File: src/rtl/arbitro_ram.sv
// arbitro_ram: two-requester round-robin arbiter in front of a single-port
// RAM with a combinational read port and a level-sensitive write strobe.
// One transaction at a time: IDLE -> ACCESS -> DONE -> IDLE (3 cycles min).
// Every output toward the RAM and toward the requesters comes from a flop,
// so there is no combinational path from requester inputs to the RAM.

module arbitro_ram #(
    parameter int m = 8
) (
    input  logic         clk,
    input  logic         rst_n,
    // requester A (CPU)
    input  logic         req_a,
    input  logic         we_a,
    input  logic [m-1:0] addr_a,
    input  logic [m-1:0] wdata_a,
    output logic [m-1:0] rdata_a,
    output logic         ack_a,
    // requester B (loader / DMA)
    input  logic         req_b,
    input  logic         we_b,
    input  logic [m-1:0] addr_b,
    input  logic [m-1:0] wdata_b,
    output logic [m-1:0] rdata_b,
    output logic         ack_b,
    // RAM side
    output logic         ram_le,
    output logic [m-1:0] ram_addr,
    output logic [m-1:0] ram_wdata,
    input  logic [m-1:0] ram_rdata,
    // status
    output logic         busy
);

    typedef enum logic [1:0] {
        ST_IDLE   = 2'd0,
        ST_ACCESS = 2'd1,
        ST_DONE   = 2'd2
    } state_t;

    state_t         state_r;
    state_t         state_next_s;

    // arbitration result for the current IDLE cycle
    logic           any_req_s;
    logic           win_b_s;
    logic           win_we_s;
    logic [m-1:0]   win_addr_s;
    logic [m-1:0]   win_wdata_s;

    // latched transaction
    logic           grant_b_r;    // 1: transaction in flight belongs to B
    logic           last_b_r;     // 1: B was granted most recently
    logic           we_lat_r;
    logic [m-1:0]   addr_lat_r;
    logic [m-1:0]   wdata_lat_r;

    // registered outputs
    logic           ram_le_r;
    logic           ack_a_r;
    logic           ack_b_r;
    logic           busy_r;
    logic [m-1:0]   rdata_a_r;
    logic [m-1:0]   rdata_b_r;

    // Round-robin pick: a lone request wins; on a tie the requester that was
    // not granted last time wins. The winner's command is muxed out here.
    always_comb begin
        any_req_s   = req_a | req_b;
        win_b_s     = 1'b0;
        win_we_s    = we_a;
        win_addr_s  = addr_a;
        win_wdata_s = wdata_a;
        if (req_a && req_b) begin
            win_b_s = ~last_b_r;
        end else if (req_b) begin
            win_b_s = 1'b1;
        end else begin
            win_b_s = 1'b0;
        end
        if (win_b_s) begin
            win_we_s    = we_b;
            win_addr_s  = addr_b;
            win_wdata_s = wdata_b;
        end else begin
            win_we_s    = we_a;
            win_addr_s  = addr_a;
            win_wdata_s = wdata_a;
        end
    end

    // Next-state logic: ACCESS and DONE each last exactly one cycle.
    always_comb begin
        state_next_s = state_r;
        case (state_r)
            ST_IDLE: begin
                if (any_req_s) begin
                    state_next_s = ST_ACCESS;
                end else begin
                    state_next_s = ST_IDLE;
                end
            end
            ST_ACCESS: state_next_s = ST_DONE;
            ST_DONE:   state_next_s = ST_IDLE;
            default:   state_next_s = ST_IDLE;
        endcase
    end

    // State register.
    always_ff @(posedge clk or negedge rst_n) begin
        if (!rst_n) begin
            state_r <= ST_IDLE;
        end else begin
            state_r <= state_next_s;
        end
    end

    // Capture the winning command when a transaction starts; afterwards the
    // requester inputs are ignored until the next IDLE cycle.
    always_ff @(posedge clk or negedge rst_n) begin
        if (!rst_n) begin
            grant_b_r   <= 1'b0;
            last_b_r    <= 1'b1;   // A wins the first tie after reset
            we_lat_r    <= 1'b0;
            addr_lat_r  <= {m{1'b0}};
            wdata_lat_r <= {m{1'b0}};
        end else if ((state_r == ST_IDLE) && any_req_s) begin
            grant_b_r   <= win_b_s;
            last_b_r    <= win_b_s;
            we_lat_r    <= win_we_s;
            addr_lat_r  <= win_addr_s;
            wdata_lat_r <= win_wdata_s;
        end
    end

    // Write strobe, acks and busy are computed one cycle ahead so that they
    // line up with ACCESS / DONE while still coming straight from flops.
    always_ff @(posedge clk or negedge rst_n) begin
        if (!rst_n) begin
            ram_le_r <= 1'b0;
            ack_a_r  <= 1'b0;
            ack_b_r  <= 1'b0;
            busy_r   <= 1'b0;
        end else begin
            ram_le_r <= (state_r == ST_IDLE) && any_req_s && win_we_s;
            ack_a_r  <= (state_r == ST_ACCESS) && !grant_b_r;
            ack_b_r  <= (state_r == ST_ACCESS) && grant_b_r;
            busy_r   <= (state_next_s != ST_IDLE);
        end
    end

    // Read data: sampled from the RAM at the end of ACCESS for the granted
    // requester only; writes leave both read registers untouched.
    always_ff @(posedge clk or negedge rst_n) begin
        if (!rst_n) begin
            rdata_a_r <= {m{1'b0}};
            rdata_b_r <= {m{1'b0}};
        end else if ((state_r == ST_ACCESS) && !we_lat_r) begin
            if (grant_b_r) begin
                rdata_b_r <= ram_rdata;
            end else begin
                rdata_a_r <= ram_rdata;
            end
        end
    end

    assign ram_le    = ram_le_r;
    assign ram_addr  = addr_lat_r;
    assign ram_wdata = wdata_lat_r;
    assign ack_a     = ack_a_r;
    assign ack_b     = ack_b_r;
    assign busy      = busy_r;
    assign rdata_a   = rdata_a_r;
    assign rdata_b   = rdata_b_r;

    arbitro_ram_chk u_chk (
        .clk    (clk),
        .rst_n  (rst_n),
        .ack_a  (ack_a_r),
        .ack_b  (ack_b_r),
        .ram_le (ram_le_r),
        .busy   (busy_r)
    );

endmodule

// Protocol checker for arbitro_ram: observation only, drives nothing.
module arbitro_ram_chk (
    input logic clk,
    input logic rst_n,
    input logic ack_a,
    input logic ack_b,
    input logic ram_le,
    input logic busy
);

    a_ack_exclusive: assert property (@(posedge clk) disable iff (!rst_n)
        !(ack_a && ack_b));

    a_le_only_when_busy: assert property (@(posedge clk) disable iff (!rst_n)
        ram_le |-> busy);

    a_ack_only_when_busy: assert property (@(posedge clk) disable iff (!rst_n)
        (ack_a || ack_b) |-> busy);

    a_le_single_cycle: assert property (@(posedge clk) disable iff (!rst_n)
        ram_le |=> !ram_le);

endmodule

File: config.mk
export PLATFORM = ihp-sg13g2
export DESIGN_NAME = arbitro_ram
export DESIGN_NICKNAME = d
export VERILOG_FILES = /design/src/rtl/arbitro_ram.sv
export SDC_FILE = /design/constraint.sdc
export NUM_CORES = 1
export LEC_CHECK = 0
export BUFFER_PORTS_ARGS = -buffer_cell sg13g2_buf_4
export CORE_MARGIN = 18
export CORE_UTILIZATION = 40
export CTS_CLUSTER_DIAMETER = 150
export DETAILED_ROUTE_END_ITERATION = 10
export GPL_ROUTABILITY_DRIVEN = 0
export PLACE_DENSITY = 0.71
export SLEW_MARGIN = 20
export SYNTH_ARGS = -nofsm -noshare
export SYNTH_HDL_FRONTEND = slang
export SYNTH_SLANG_ARGS = --single-unit
File: constraint.sdc
create_clock -name clk -period 0.95 [get_ports clk]
set_input_delay 0.19 -clock clk [delete_from_list [all_inputs] [get_ports clk]]
set_output_delay 0.19 -clock clk [all_outputs]
set_load 0.05 [all_outputs]
==> results.cfg, run 1 <==
[outcome]
outcome = finished clean

[drt]
top_layer = Metal5
vias_per_cell = 5.76
wl_metal4_um = 74
wirelength_um = 7640
drtIter0Drc = 107
metal3_length_um = 3450
drc_errors = 0
wl_metal2_um = 4100
drtPass1Iterations = 4
vias = 1590
wl_per_cell_um = 27.7
detail-route-antenna-nets = 0

[timing]
clock.fmax_ghz = 1.14
worst_clock_skew_ns = 0.00629
rsz0062_at_grt = false
worst_pin_slew_ns = 0.211
slew_viol_final = 0
holdWs_ns = 0.148
min_period_ns = 0.878
setup_viol = 0
relSlewSlack = 0.916
final-hold-violation-count = 0
finalCritPeriodShare = 0.924
fin_tns_setup_ns = 0
drv_fanout = 0

[global_route]
gr-total-overflow = 0
grt_max_degree = 9
antenna_found_initial = 0
grt_first_pass_wirelength_um = 11700
grt_usage = 0.0676
first_global_vias = 1720

[die]
pin_count = 82
start_util = 0.418
die_w_um = 127
num_tap_cells = 0
rows = 23
die_h_um = 127
dieArea_sq_mm = 0.0160
core_sq_mm = 0.00785

[synth]
syn_area_per_cell_sq_um = 20.6
synth_top_area_cell = dfrbpq_1
ys_warn_count = 1
synth_seq_cells = 41
ys_seq_area_frac = 0.612
syn_area_sq_mm = 0.00328
synth_common_cells = dfrbpq_1 (41), nand4_1 (34), o21ai_1 (20)
synth.most_common_cell = dfrbpq_1
synth_top_cell_area_share = 0.612
synthCells = 159
synth_cell_types = 16
synth_flop_cell = dfrbpq_1
synth.net_count = 205
synth.area.top_cells = dfrbpq_1 (61%), nand4_1 (11%), mux2_1 (8.8%)

[worst_setup_path]
critical_path.max_stage_delay_ns = 0.19
required_ns = 1.06
crit_type = flip-flop to flip-flop
critPathSlowestCell = dfrbpq_1
cp-end-kind = flip-flop
worstPathCellList = nand2b_2, nor3_2, buf_4, mux2_1
crit_fanout = 8
arrival_ns = 0.98
critPathLaunchType = flip-flop

[power]
comb_power_share = 0.446
intPower_mw = 5.42
p_clk_frac = 0.094
power_mw = 8.21
swShare = 0.340
p_leak_nw = 224
power_density_mw_per_mm2 = 1680
vdd_drop_max_mv = 7.86
p_switching_mw = 2.79
power.share.sequential = 0.461

[hold_path]
min_path_type = primary input to flip-flop

[cts]
cts_buffers = 9
cts_tree = done
cts_buffer_depth = 2
clkSlewWorstSetupHoldPaths_ns = 0.05
htreeDepth = 3
clk_latency_ns = 0.23
hold_buffers = 0
root_buffer = buf_4
clock-sinks = 41

[placed_design]
portBuffers = 81
dpl.hpwl_um = 6170

[cells_and_area]
n_antenna_cell = 0
area.growth.synth_to_final_pct = 48.7
fillers = 421
nets = 317
drive_gt1_frac = 0.399

[flow_run]
drv_cap = 0
==> cells in the final DEF (no fill, tap or decap) <==
cell	instances
nor3_2	2
inv_1	10
nand3_1	19
buf_8	5
o21ai_1	20
mux2_1	16
or2_2	1
nand2b_2	1
dfrbpq_1	41
buf_2	4
buf_1	21
nand4_1	34
nand2b_1	1
buf_4	94
nor2_1	3
nor2_2	2
nand2_2	1
nand2_1	1
==> worst paths after layout <==
check	startpoint	endpoint	slack, ns	cells after the start
min in group asynchronous	rst_n	ram_wdata[3]	0.17	1
worst max-delay path	state_r[1]	rdata_b[3]	0.07	4
max in group asynchronous	rst_n	rdata_a[5]	0.51	2
worst max register to register	state_r[1]	rdata_b[3]	0.07	4
worst min-delay path	addr_b[4]	ram_addr[4]	0.15	3
worst min register to register	grant_b_r	ack_a	0.28	1
==> what timing repair did <==
action,CTS,global route
gates resized for setup,0,2
setup buffers,0,4
setup endpoints to repair,0,6
==> critical path, delay by kind of cell (launching register included) <==
family                 cells  cell delay, ns
buffers and inverters      1            0.15
flip-flops                 1            0.19
multiplexers               1            0.17
AND/OR/NAND/NOR            2            0.24
==> power by group through the flow <==
stage,Combinational [mW],Clock [mW],Sequential [mW]
CTS,3.65,0.793,3.80
floorplan,0.996,0,4.91
global placement,3.61,0,3.81
global route,3.88,0.862,3.86
detailed placement,3.64,0,3.82
finish,3.66,0.770,3.78
==> sequential cells by signal, indices dropped and copies added (netlist names) <==
name / cells
rdata_b: 8
last_b_r: 1
ram_wdata: 8
ack_b: 1
ack_a: 1
busy: 1
ram_addr: 8
ram_le: 1
rdata_a: 8
grant_b_r: 1
we_lat_r: 1
state_r: 2
==> layer usage <==
layer | up-vias | global-route usage
Metal1 | 862 | -
Metal2 | 707 | 0.172
Metal3 | 19 | 0.106
Metal4 | 2 | 0
Metal5 | - | 0
==> layout make-up <==
cell class              instances  area (sq um)  share of cell area
repair buffers                115          1540               0.316
clock inverters                 7          38.1             0.00781
multi-input cells             101          1140               0.234
clock buffers                   9           131              0.0268
inverters                       3          16.3             0.00335
flip-flops and latches         41          2010               0.412
==> metrics by stage <==
step | area [sq um] | cells | utilization | setup slack (ns)
after floorplan | 3280 | 159 | - | 0.0600
after global placement | 4670 | 256 | 0.596 | 0.102
after detailed placement | 4670 | 256 | 0.596 | 0.0693
after CTS | 4840 | 272 | 0.617 | 0.0612
after global routing | 4880 | 276 | 0.622 | 0.0128
final | 4880 | 276 | 0.622 | 0.0717
==> cells by family after synthesis <==
logic type | Yosys count | share of synthesized area
AOI/OAI and AO/OA | 20 | 0.0553
buffers and inverters | 17 | 0.0404
DFF | 41 | 0.612
muxes | 16 | 0.0885
and+or+nand+nor | 65 | 0.204
No activity file was read; power rests on OpenSTA's default activity.
==> run 2: changes to the inputs <==
CELL_PAD_IN_SITES_DETAIL_PLACEMENT = 1   (was not set)
CELL_PAD_IN_SITES_GLOBAL_PLACEMENT = 1   (was not set)
CORE_UTILIZATION = 35   (was 40)
GPL_TIMING_DRIVEN = 0   (was not set)
PLACE_DENSITY = not set   (was 0.71)
PLACE_DENSITY_LB_ADDON = 0.1   (was not set)
==> run 2 against run 1 <==
Compared with the run above: critical path depth up 5; power up 7.6%; register-to-register slack worse by 0.05 ns; sequential share of layout area down 2.2 points; sequential power about the same; core utilization down 5.5 points; via count up 6.3%; critical endpoint is now ram_addr[6]; largest cell class unchanged.
==> results.cfg, run 2 (synthesized netlist as in run 1, its figures left out) <==
[worst_setup_path]
path_buf_inv = 6
crit_top_cell = buf_4
critPathLaunchType = primary input
cp-end-kind = flip-flop
crit_type = primary input to flip-flop
critPathSlowestCell = buf_4
worstPathCellList = buf_4, buf_2, buf_4, nor2_2, buf_8, buf_2, buf_4, o21ai_1, nand3_1
arrival_ns = 1.05
crit_cells = 9
crit_fanout = 8
required_ns = 1.05
rr_worst_depth = 6
crit_family = buffers and inverters
critical_path.max_stage_delay_ns = 0.13

[cells_and_area]
layout_common_cells = buf_4 (95), dfrbpq_1 (38), nand4_1 (34), o21ai_1 (20)
drive_gt1_frac = 0.443
final_cells = 287
n_antenna_cell = 0
area.growth.synth_to_final_pct = 57.4
mostFrequentLayoutCell = buf_4
fin_area_sq_mm = 0.00516
nets = 328

[cts]
cts_buffer_depth = 2
cts_buffers = 9
root_buffer = buf_4
clk_latency_ns = 0.23
clkSlewWorstSetupHoldPaths_ns = 0.05
htreeDepth = 3
hold_buffers = 0
cts_tree = done
clock-sinks = 41

[drt]
vias = 1690
wl_per_cell_um = 31.9
wirelength_um = 9150
wl_metal4_um = 50
detail-route-antenna-nets = 0
vias_per_cell = 5.89
drtPass1Iterations = 4
metal3_length_um = 3900
drtIter0Drc = 154
drc_errors = 0
wl_metal2_um = 5200

[global_route]
grt_max_degree = 9
grt_usage = 0.0714
gr-total-overflow = 0
first_global_vias = 1839
antenna_found_initial = 0
grt_first_pass_wirelength_um = 13200

[die]
core_sq_mm = 0.00912
rows = 25
start_util = 0.360
die_h_um = 133
dieArea_sq_mm = 0.0176
die_w_um = 133
pin_count = 82
num_tap_cells = 0

[power]
power_density_mw_per_mm2 = 1710
vdd_drop_max_mv = 12.2
p_leak_nw = 268

[timing]
worst_clock_skew_ns = 0.00625
worst_pin_slew_ns = 0.244
final-hold-violation-count = 0
relSlewSlack = 0.903
setup_viol = 0
clock.fmax_ghz = 1.06
finalCritPeriodShare = 0.995
min_period_ns = 0.946
slew_viol_final = 0
drv_fanout = 0

[placed_design]
dpl.hpwl_um = 6990
place_area_sq_mm = 0.00462
dpl.cell_count = 263
portBuffers = 81

[outcome]
outcome = finished clean

[flow_run]
drv_cap = 0

[hold_path]
holdPathStages = 3
min_path_type = primary input to flip-flop
## run 2: worst min-delay path, delay by kind of cell
| kind | cells | cell delay, ns |
|---|---|---|
| and+or+nand+nor | 2 | 0.09 |
| buffers and inverters | 1 | 0.06 |
## run 2: report_power, final
part | switching (mW) | internal, mW | total, mW
registers | 0.303 | 3.49 | 3.79
clock network | 0.418 | 0.370 | 0.788
logic | 2.28 | 1.97 | 4.25
total | 3.00 | 5.83 | 8.83
## run 2: final timing paths
path	startpoint	end	slack, ns
min in group asynchronous	rst_n	ram_addr[5]	0.56
worst max register to register	last_b_r	ram_addr[6]	0.02
worst min-delay path	wdata_b[4]	ram_wdata[4]	0.14
worst max-delay path	req_a	ram_addr[6]	0.004
max in group asynchronous	rst_n	rdata_a[4]	0.15
worst min register to register	grant_b_r	ack_a	0.29
## run 2: timing repair
item / in CTS / in global routing
endpoints found under the setup margin: 33 / 14
gates resized for setup: 36 / 14
setup buffers: 3 / 7
pin swaps: 6 / 10
endpoints found under the hold margin: 0 / 0
## run 2: metrics by stage
stage	setup TNS [ns]	power [mW]	setup slack [ns]	util	hold slack [ns]
floorplan	0	5.91	0.0600	-	0.257
global placement	-3.16	7.23	-0.149	0.489	0.269
detailed placement	-9.28	7.38	-0.502	0.507	0.275
CTS	0	8.50	0.00101	0.546	0.133
global route	-0.0595	9.21	-0.0263	0.566	0.118
finish	0	8.83	0.00434	0.566	0.140
## run 2: area by class of cell
type | count | area (sq um)
Clock inverter | 7 | 38.1
Fill cell | 578 | 3950
Timing Repair Buffer | 114 | 1650
Multi-Input combinational cell | 101 | 1150
Clock buffer | 9 | 131
Buffer | 12 | 163
Sequential cell | 41 | 2010
Inverter | 3 | 16.3
## run 2: per-layer routing
metal,part of all wire,up-vias,GRT usage
Metal1,-,884,-
Metal2,0.57,791,0.187
Metal3,0.43,15,0.109
Metal4,0.0055,0,0
Metal5,0,-,0
==> run 3: changes to the inputs <==
BUFFER_PORTS_ARGS = not set   (was -buffer_cell sg13g2_buf_4)
CORE_UTILIZATION = 40   (was 35)
DONT_BUFFER_PORTS = 1   (was not set)
==> run 3 against run 2 <==
Compared with the run above: final area decreased by 24%; wire length fell by 9.8%; critical path type is now flip-flop to flip-flop; clock-buffer cell count unchanged; register-to-register slack barely moved; highest routed layer unchanged; clock skew is 0.0017 ns higher; sequential cell count unchanged; largest power group is now sequential cells; via count shrank 14%; worst setup slack improved by 0.015 ns.
==> results.cfg, run 3 (synthesized netlist as in run 1, its figures left out) <==
[global_route]
grt_first_pass_wirelength_um = 11900
first_global_vias = 1555
grt_usage = 0.0711
antenna_found_initial = 0
gr-total-overflow = 0
grt_max_degree = 42

[die]
start_util = 0.418
rows = 23
core_sq_mm = 0.00785
pin_count = 82
die_w_um = 127
num_tap_cells = 0
dieArea_sq_mm = 0.0160
die_h_um = 127

[worst_setup_path]
regToRegSetupSlack_ns = 0.02
crit_type = flip-flop to flip-flop
rr_worst_depth = 7
required_ns = 1.06
cp-end-kind = flip-flop
arrival_ns = 1.04
crit_fanout = 8
critPathLaunchType = flip-flop

[power]
power.share.sequential = 0.642
swShare = 0.359
comb_power_share = 0.257
power_density_mw_per_mm2 = 2010
power_mw = 7.86
intPower_mw = 5.04
p_leak_nw = 255
p_clk_frac = 0.101
vdd_drop_max_mv = 13.0
p_switching_mw = 2.82

[cts]
root_buffer = buf_4
clkSlewWorstSetupHoldPaths_ns = 0.05
cts_buffer_depth = 2
clk_latency_ns = 0.23
clock-sinks = 41
htreeDepth = 3
hold_buffers = 0
cts_tree = done
cts_buffers = 9

[placed_design]
dpl.hpwl_um = 6000
place_area_sq_mm = 0.00340
portBuffers = 0

[drt]
drtPass1Iterations = 4
wl_per_cell_um = 40.9
detail-route-antenna-nets = 0
vias_per_cell = 7.23
drc_errors = 0
vias = 1461
drtIter0Drc = 75
wirelength_um = 8250

[cells_and_area]
layout_common_cells = dfrbpq_1 (38), nand4_1 (34), o21ai_1 (20), nand3_1 (19), mux2_1 (16)
final_util = 0.499
fin_area_sq_mm = 0.00391
drive_gt1_frac = 0.228
area.growth.synth_to_final_pct = 19.2
n_antenna_cell = 0
nets = 243
mostFrequentLayoutCell = dfrbpq_1

[timing]
clock.fmax_ghz = 1.07
worst_pin_slew_ns = 0.258
finalCritPeriodShare = 0.980
slew_viol_final = 0
setup_viol = 0
final-hold-violation-count = 0
min_period_ns = 0.931
worst_clock_skew_ns = 0.00793
relSlewSlack = 0.897
fin_tns_setup_ns = 0
drv_fanout = 0

[outcome]
outcome = finished clean

[flow_run]
drv_cap = 0

[hold_path]
min_path_type = primary input to asynchronous set/reset pin
==> run 3: cell count changes in the layout (fill, tap and decap cells not counted) <==
cell / previous run / this run
buf_16: 1 / 0
buf_4: 95 / 12
buf_1: 19 / 15
buf_2: 6 / 9
==> run 3: repair_timing <==
action | CTS | global route
resized for setup | 33 | 12
endpoints found under the setup margin | 34 | 18
setup buffers | 4 | 9
pin swaps | 7 | 14
==> run 3: final timing paths <==
kind / startpoint / to
setup / recovery: state_r[0] / ram_addr[3]
hold / removal: rst_n / ram_wdata[0]
setup reg to reg: state_r[0] / ram_addr[3]
hold reg to reg: grant_b_r / ack_a
max in group asynchronous: rst_n / ack_a
min in group clk: addr_b[4] / ram_addr[4]
==> run 3: area by class of cell <==
cell class	count	area [sq um]
clock buffers	9	131
clock inverters	7	38.1
plain buffers	12	163
inverters	3	16.3
fillers	495	3930
repair buffers	29	401
multi-input cells	101	1150
flip-flops and latches	41	2010
==> run 3: power groups by stage <==
| stage | Combinational (mW) | Sequential [mW] | Clock, mW |
|---|---|---|---|
| 2_1_floorplan | 0.996 | 4.91 | 0 |
| 3_3_place_gp | 1.21 | 5.08 | 0 |
| 3_5_place_dp | 1.35 | 5.10 | 0 |
| 4_1_cts | 1.72 | 5.08 | 0.814 |
| 5_1_grt | 2.18 | 5.14 | 0.890 |
| 6_report | 2.02 | 5.05 | 0.793 |
==> run 3: metal layers <==
metal,GRT usage,wire length [um],vias to the layer above
Metal5,0,0,-
Metal4,0,125,0
Metal3,0.109,3560,12
Metal2,0.185,4570,734
Metal1,-,-,715
==> run 3: worst max-delay path, stage by stage, from the launching register on <==
cell,delay (ns)
dfrbpq_2,0.20
nor2_2,0.06
buf_2,0.09
buf_8,0.09
buf_8,0.07
buf_8,0.07
nand4_1,0.14
nand3_1,0.07
==> run 3: metrics by stage <==
stage               setup slack [ns]  std cells  hold WS (ns)
finish                        0.0188        202        0.0512
global route                 -0.0217        202        0.0332
CTS                          0.00284        193        0.0575
detailed placement            -0.430        175         0.270
global placement             -0.0958        159         0.276
floorplan                     0.0600        159         0.257
